$ cat config.mk
export PLATFORM = asap7
export DESIGN_NAME = xor_key_loader
export DESIGN_NICKNAME = d
export VERILOG_FILES = /design/src/rtl/xor_cipher_pkg.sv /design/src/rtl/xor_key_piso.sv /design/src/rtl/xor_key_loader.sv
export SDC_FILE = /design/constraint.sdc
export NUM_CORES = 1
export LEC_CHECK = 0
export BUFFER_PORTS_ARGS = -buffer_cell BUFx3_ASAP7_75t_R
export CORE_ASPECT_RATIO = 1.1
export CORE_MARGIN = 0.5
export CORE_UTILIZATION = 55
export CORNER = TC
export CTS_CLUSTER_SIZE = 20
export DETAILED_ROUTE_END_ITERATION = 16
export PLACE_DENSITY = 0.79
export SLEW_MARGIN = 20
export SYNTH_ARGS = -nofsm -noshare
export SYNTH_HDL_FRONTEND = slang
export SYNTH_HIERARCHICAL = 1
export SYNTH_MINIMUM_KEEP_SIZE = 0
export SYNTH_SLANG_ARGS = --single-unit
$ cat constraint.sdc
# times in ps, capacitances in fF
create_clock -name clk -period 410 [get_ports clk]
set_input_delay 20.5 -clock clk [delete_from_list [all_inputs] [get_ports clk]]
set_output_delay 20.5 -clock clk [all_outputs]
set_load 1 [all_outputs]
$ cat src/rtl/xor_cipher_pkg.sv
// Shared state encoding and key-path constants for the XOR cipher key loader.
package xor_cipher_pkg;

   localparam int KEY_W     = 32;
   localparam bit MSB_FIRST = 1'b1;

   typedef enum logic [1:0] {
      IDLE   = 2'd0,
      SHIFT  = 2'd1,
      VERIFY = 2'd2,
      DONE   = 2'd3
   } state_e;

endpackage

$ cat src/rtl/xor_key_piso.sv
// Loadable M-bit parallel-in/serial-out shift register. The bit shifted off the
// serial end can be fed back into the vacated end (recirc) instead of a zero.
module xor_key_piso
   import xor_cipher_pkg::*;
#(
   parameter int M = KEY_W
) (
   input  logic         clk,
   input  logic         rst,
   input  logic         load,
   input  logic         shift,
   input  logic         recirc,
   input  logic [M-1:0] din,
   output logic         msb
);

   logic [M-1:0] sreg_q;
   logic [M-1:0] sreg_d;
   logic [M-1:0] shifted;

   generate
      for (genvar gi = 0; gi < M; gi++) begin : g_bit
         if (MSB_FIRST) begin : g_left
            if (gi == 0) begin : g_fill
               assign shifted[gi] = recirc & sreg_q[M-1];
            end else begin : g_move
               assign shifted[gi] = sreg_q[gi-1];
            end
         end else begin : g_right
            if (gi == M-1) begin : g_fill
               assign shifted[gi] = recirc & sreg_q[0];
            end else begin : g_move
               assign shifted[gi] = sreg_q[gi+1];
            end
         end
      end
   endgenerate

   always_comb begin
      sreg_d = sreg_q;
      if (load) begin
         sreg_d = din;
      end else if (shift) begin
         sreg_d = shifted;
      end
   end

   always_ff @(posedge clk or negedge rst) begin
      if (!rst) begin
         sreg_q <= '0;
      end else begin
         sreg_q <= sreg_d;
      end
   end

   assign msb = MSB_FIRST ? sreg_q[M-1] : sreg_q[0];

endmodule

$ cat src/rtl/xor_key_loader.sv
// Drives the cipher's serial key chain from an M-bit key word, MSB first.
// Define XOR_KEY_LOADER_VERIFY_EN to add a second pass that checks the chain tail.
module xor_key_loader
   import xor_cipher_pkg::*;
#(
   parameter int M     = KEY_W,
   parameter int CNT_W = $clog2(M)
) (
   input  logic         clk,
   input  logic         rst,
   input  logic [M-1:0] key_in,
   input  logic         key_valid,
   output logic         key_ready,
   output logic         cfg_en,
   output logic         cfg_o,
   input  logic         cfg_ret,
   output logic         busy,
   output logic         done,
   output logic         err
);

   state_e           state_q, state_d;
   logic [CNT_W-1:0] cnt_q, cnt_d;
   logic             key_ready_q, key_ready_d;
   logic             cfg_en_q, cfg_en_d;
   logic             busy_q, busy_d;
   logic             done_q, done_d;
   logic             accept, last_bit;
   logic             load, shift, recirc, msb;

   assign accept   = key_valid && key_ready_q;
   assign last_bit = (cnt_q == CNT_W'(M - 1));

   // The serial output is the shift register MSB itself; the register drains
   // to zero on the final pass, so cfg_o is already 0 whenever cfg_en is low.
   xor_key_piso #(.M(M)) u_piso (
      .clk    (clk),
      .rst    (rst),
      .load   (load),
      .shift  (shift),
      .recirc (recirc),
      .din    (key_in),
      .msb    (msb)
   );

`ifdef XOR_KEY_LOADER_VERIFY_EN
   logic err_q, err_d;
`endif

   always_comb begin
      state_d = state_q;
      cnt_d   = cnt_q;
      load    = 1'b0;
      shift   = 1'b0;
      recirc  = 1'b0;
`ifdef XOR_KEY_LOADER_VERIFY_EN
      err_d   = err_q;
`endif
      case (state_q)
         IDLE: begin
            if (accept) begin
               load    = 1'b1;
               cnt_d   = '0;
               state_d = SHIFT;
`ifdef XOR_KEY_LOADER_VERIFY_EN
               err_d   = 1'b0;
`endif
            end
         end
         SHIFT: begin
            shift = 1'b1;
`ifdef XOR_KEY_LOADER_VERIFY_EN
            recirc = 1'b1;
`endif
            if (last_bit) begin
               cnt_d = '0;
`ifdef XOR_KEY_LOADER_VERIFY_EN
               state_d = VERIFY;
`else
               state_d = DONE;
`endif
            end else begin
               cnt_d = cnt_q + 1'b1;
            end
         end
`ifdef XOR_KEY_LOADER_VERIFY_EN
         VERIFY: begin
            // Tail now returns the bit written first on the previous pass.
            shift = 1'b1;
            if (cfg_ret != msb) begin
               err_d = 1'b1;
            end
            if (last_bit) begin
               cnt_d   = '0;
               state_d = DONE;
            end else begin
               cnt_d = cnt_q + 1'b1;
            end
         end
`endif
         DONE: begin
            state_d = IDLE;
         end
         default: begin
            state_d = IDLE;
         end
      endcase
   end

   always_comb begin
      key_ready_d = (state_d == IDLE);
      cfg_en_d    = (state_d == SHIFT) || (state_d == VERIFY);
      busy_d      = (state_d != IDLE);
      done_d      = (state_d == DONE);
   end

   always_ff @(posedge clk or negedge rst) begin
      if (!rst) begin
         state_q     <= IDLE;
         cnt_q       <= '0;
         key_ready_q <= 1'b0;
         cfg_en_q    <= 1'b0;
         busy_q      <= 1'b0;
         done_q      <= 1'b0;
      end else begin
         state_q     <= state_d;
         cnt_q       <= cnt_d;
         key_ready_q <= key_ready_d;
         cfg_en_q    <= cfg_en_d;
         busy_q      <= busy_d;
         done_q      <= done_d;
      end
   end

`ifdef XOR_KEY_LOADER_VERIFY_EN
   always_ff @(posedge clk or negedge rst) begin
      if (!rst) begin
         err_q <= 1'b0;
      end else begin
         err_q <= err_d;
      end
   end

   assign err = err_q;
`else
   logic unused_cfg_ret;
   assign unused_cfg_ret = cfg_ret;
   assign err            = 1'b0;
`endif

   assign key_ready = key_ready_q;
   assign cfg_en    = cfg_en_q;
   assign cfg_o     = msb;
   assign busy      = busy_q;
   assign done      = done_q;

endmodule

Yosys cells after proc, flatten, opt, wreduce, memory -nomap -nowiden:

Cells that the tools add are included.

* bits in registers: 43
* bits of input ports: 36
* output and inout port bits: 6

* equality and inequality tests: 6
* reduce and logical (&&, ||, !) cells: 8
* $add $sub $neg: 1
* muxes and demuxes: 11

Operators with widths (count)
* 32-bit two-way mux: 2
* 5-bit two-way mux: 2
* 5-bit one-hot mux with 2 select lines: 1
* 2-bit nonzero test: 3
* 5-bit by 1-bit adder with 5-bit output, second input constant: 1
* 5-bit equality test, second input constant: 1
* 2-bit by 1-bit equality test with 1-bit output, second input constant: 2
* 2-bit equality test, second input constant: 2
* 2-bit logical NOT: 2
* 2-bit two-way mux: 2
* 2-bit one-hot mux with 2 select lines: 1
* 1-bit two-way mux: 3
* 2-bit != test, second input constant: 1
* 2-bit AND reduction: 1
* 1-bit logical AND: 1
* 1-bit logical OR: 1

Depth between registers and ports, before layout:

* word-level depth: 5
* mapped depth: 8
* gate-level depth less buffers: 6

Cells and area by module:

Netlist, hierarchy kept.

By module, submodules not included
* xor_key_piso: area an instance 25.150 µm², sequential area each 12.131 µm², times used 1, cells an instance 174
* xor_key_loader: area an instance 6.823 µm², sequential area each 3.412 µm², times used 1, cells an instance 47

Worst setup path after synthesis:

OpenSTA, ideal clock, no wires.

* kind: register to register
* from: register done (netlist name)
* to: register u_piso.sreg_q[10]
* cell stages (with the launch flop): 7
* path buffers: 2
* clock period less this slack: 234.9 ps
* setup slack: 175.1 ps
* data arrival time: 226.5 ps
* cells stage by stage: DFFASRHQNx1 > BUFx6f > AND4x2 > INVx2 > BUFx2 > OA211x2 > AO21x2

RTL lines
* end signal, assigned: line xor_key_piso.sv:52 `sreg_q <= sreg_d;`
* end, declared: line xor_key_piso.sv:17 `logic [M-1:0] sreg_q;`

==> reports/metrics.cfg <==
[synth]
async_flop_share=1.00
yosysMostFrequentCell=DFFASRHQNx1
synthCells=221
netlist_top_cells_area=DFFASRHQNx1 (49%), OA211x2 (12%), AO21x2 (9.3%)
ys_warn_count=33
syn_area_per_cell_sq_um=0.145
synth.distinct_cells=28
synth_top_area_frac=0.486
synth_seq_cells=41
syn_area_sq_um=32.0
synth_ff_type=DFFASRHQNx1
yosysSeqAreaShare=0.486
synth_common_cells=DFFASRHQNx1 (41), INVx1 (38), OA211x2 (33)
synth_top_cell_by_area=DFFASRHQNx1

[final_layout]
syn_to_final_growth_pct=33.5
regArea_sq_um=15.5
fin_util=0.759
diodes=0
fill_cells=255
multiInputGateArea_sq_um=12.3
instances_no_fill=419
drive_gt1_frac=0.532
nets=396

[worst_setup_path]
path_max_fanout=67
path_class=register to register
end_kind=register
path_cells=NAND2x2, INVx4, NAND2x1, OA211x2, AO21x2
slowest_stage=DFFASRHQNx1
critPathRequiredTime_ps=449
worstPathArrival_ps=355
cp-start-kind=register
critPathTopFamily=flip-flops
critical_path_buf_inv_count=1
max_stage_delay_ps=102

[power_and_ir_drop]
p_int_mw=0.412
p_sw_frac=0.321
p_sw_mw=0.194
power_leakage_nw=29.5
powerDensity_mw_per_mm2=14200
combPwrFrac=0.484
ir_worst_vdd_uv=3770
power_frac_clock=0.121
seqPwrFrac=0.395

[clocking]
ctsHtreeMaxLevel=2
cts_root_buf=BUFx2
cts_buffers=5
cts_tree=done
clock_latency_ps=56
ctsLongestPathBuffers=2
cts_resized=0
cts_sinks=41
cts_setup_buffers=0
clk_pin_slew_ps=41

[detailed_routing]
drt_iter0_drc=93
vias=2398
wl_m2_um=187
ant_nets=0
wl_m4_um=44
wl_m3_um=289
routed_wl_um=542
first_pass_iters=4
wl_per_cell_um=1.29
vias_per_cell=5.72
drc=0

[timing]
hold_viol=0
tightest_slew_ps=177
rsz0062_at_grt=false
hold_slack_ps=7.18
finalMaxSlewViolations=0
clock_skew_ps=6.31
min_period_ps=316
setup_violations=0
fmax_mhz=3160
setup-tns-final_ps=0
slew_headroom=0.446
period_share=0.772

[placed_design]
gp_congestion=0.511
io_buffers=39
hpwl_um=315
dp.cells=344

[die]
design.core.area_sq_um=56.2
fp.dieW_um=8.27
start_util=0.569
rows=29
die-area_sq_um=74.4
pin_count=42
die_h_um=9.00

[min_path]
hold_path.class=input port to register

[grt]
track_usage=0.101
grt_pass1_vias=2323
grt_overflow=0
grt_first_pass_wirelength_um=941
grt_max_degree=68

[run_status]
status=finished clean

[run]
maxCapViolations=0

[sequential cells by signal, indices dropped and copies added (netlist names)]
signal	cells
u_piso/sreg_q	32
cnt_q	5
cfg_en	1
done	1
key_ready	1
state_q	1
[placed cells by master (no fill, tap or decap), types with 3 or more instances in the layout]
cell type / synthesis / final
BUFx2: 6 / 72
AO21x2: 29 / 29
BUFx3: 4 / 40
INVx2: 3 / 3
DFFASRHQNx1: 41 / 41
NAND2x1: 32 / 32
OA211x2: 33 / 33
TIEHIx1: 2 / 41
INVx1: 38 / 38
AO21x1: 8 / 8
[power groups by stage]
stage                     combinational (mW)  sequential (mW)  clock [mW]
after detailed placement               0.278            0.244           0
final                                  0.293            0.239      0.0733
after CTS                              0.291            0.239      0.0740
after floorplan                        0.274            0.240           0
after global placement                 0.276            0.243           0
after global routing                   0.308            0.242      0.0779
[final timing paths]
check	start	to	slack [ps]	depth (start not counted)
hold reg to reg	cnt_q[1]$_DFFE_PN0P_	cnt_q[1]$_DFFE_PN0P_	74	1
hold / removal	key_valid	key_ready$_DFF_PN0_	7	4
min in group asynchronous	rst	u_piso/sreg_q[22]$_DFFE_PN0P_	22	3
setup reg to reg	done$_DFF_PN0_	u_piso/sreg_q[11]$_DFFE_PN0P_	94	5
setup / recovery	done$_DFF_PN0_	u_piso/sreg_q[11]$_DFFE_PN0P_	94	5
max in group asynchronous	rst	u_piso/sreg_q[1]$_DFFE_PN0P_	349	3
[through the flow]
step	setup WS [ps]	power [mW]	area, sq um
2_1_floorplan	175	0.513	33.7
3_3_place_gp	124	0.518	36.9
3_5_place_dp	127	0.522	36.9
6_report	93.5	0.606	42.7
5_1_grt	90.0	0.628	42.7
4_1_cts	114	0.604	42.7
[kinds of logic after synthesis]
family	Yosys count	share of synthesized area
other	3	0.00410
AO/OA/AOI/OAI	76	0.260
flip-flops	41	0.486
buffers and inverters	58	0.125
AND/OR/NAND/NOR	43	0.124
[per-layer routing]
layer,part of all wire,track usage,vias to the layer above
M7,0,0,-
M6,0,0,0
M5,0.037,0.0401,0
M4,0.081,0.0266,27
M3,0.53,0.216,127
M2,0.35,0.210,1282
M1,-,-,962
[worst register-to-register path, stage delays in order, from the launching register on]
cell	delay, ps
DFFASRHQNx1	102
NAND2x2	40
INVx4	46
NAND2x1	62
OA211x2	31
AO21x2	18
[layout make-up]
type,instances,share of cell area
multi-input combinational,119,0.288
clock buffer,7,0.0181
sequential,41,0.364
inverter,43,0.0475
tie,43,0.0441
clock inverter,1,0.00205
timing repair buffer,107,0.196
tap,58,0.0396
[what timing repair did]
item                                   CTS  global route
hold buffers                            67             0
endpoints found under the hold margin   74             0
setup endpoints to repair                0             0
Note: power is estimated with default switching activity, not from simulation.
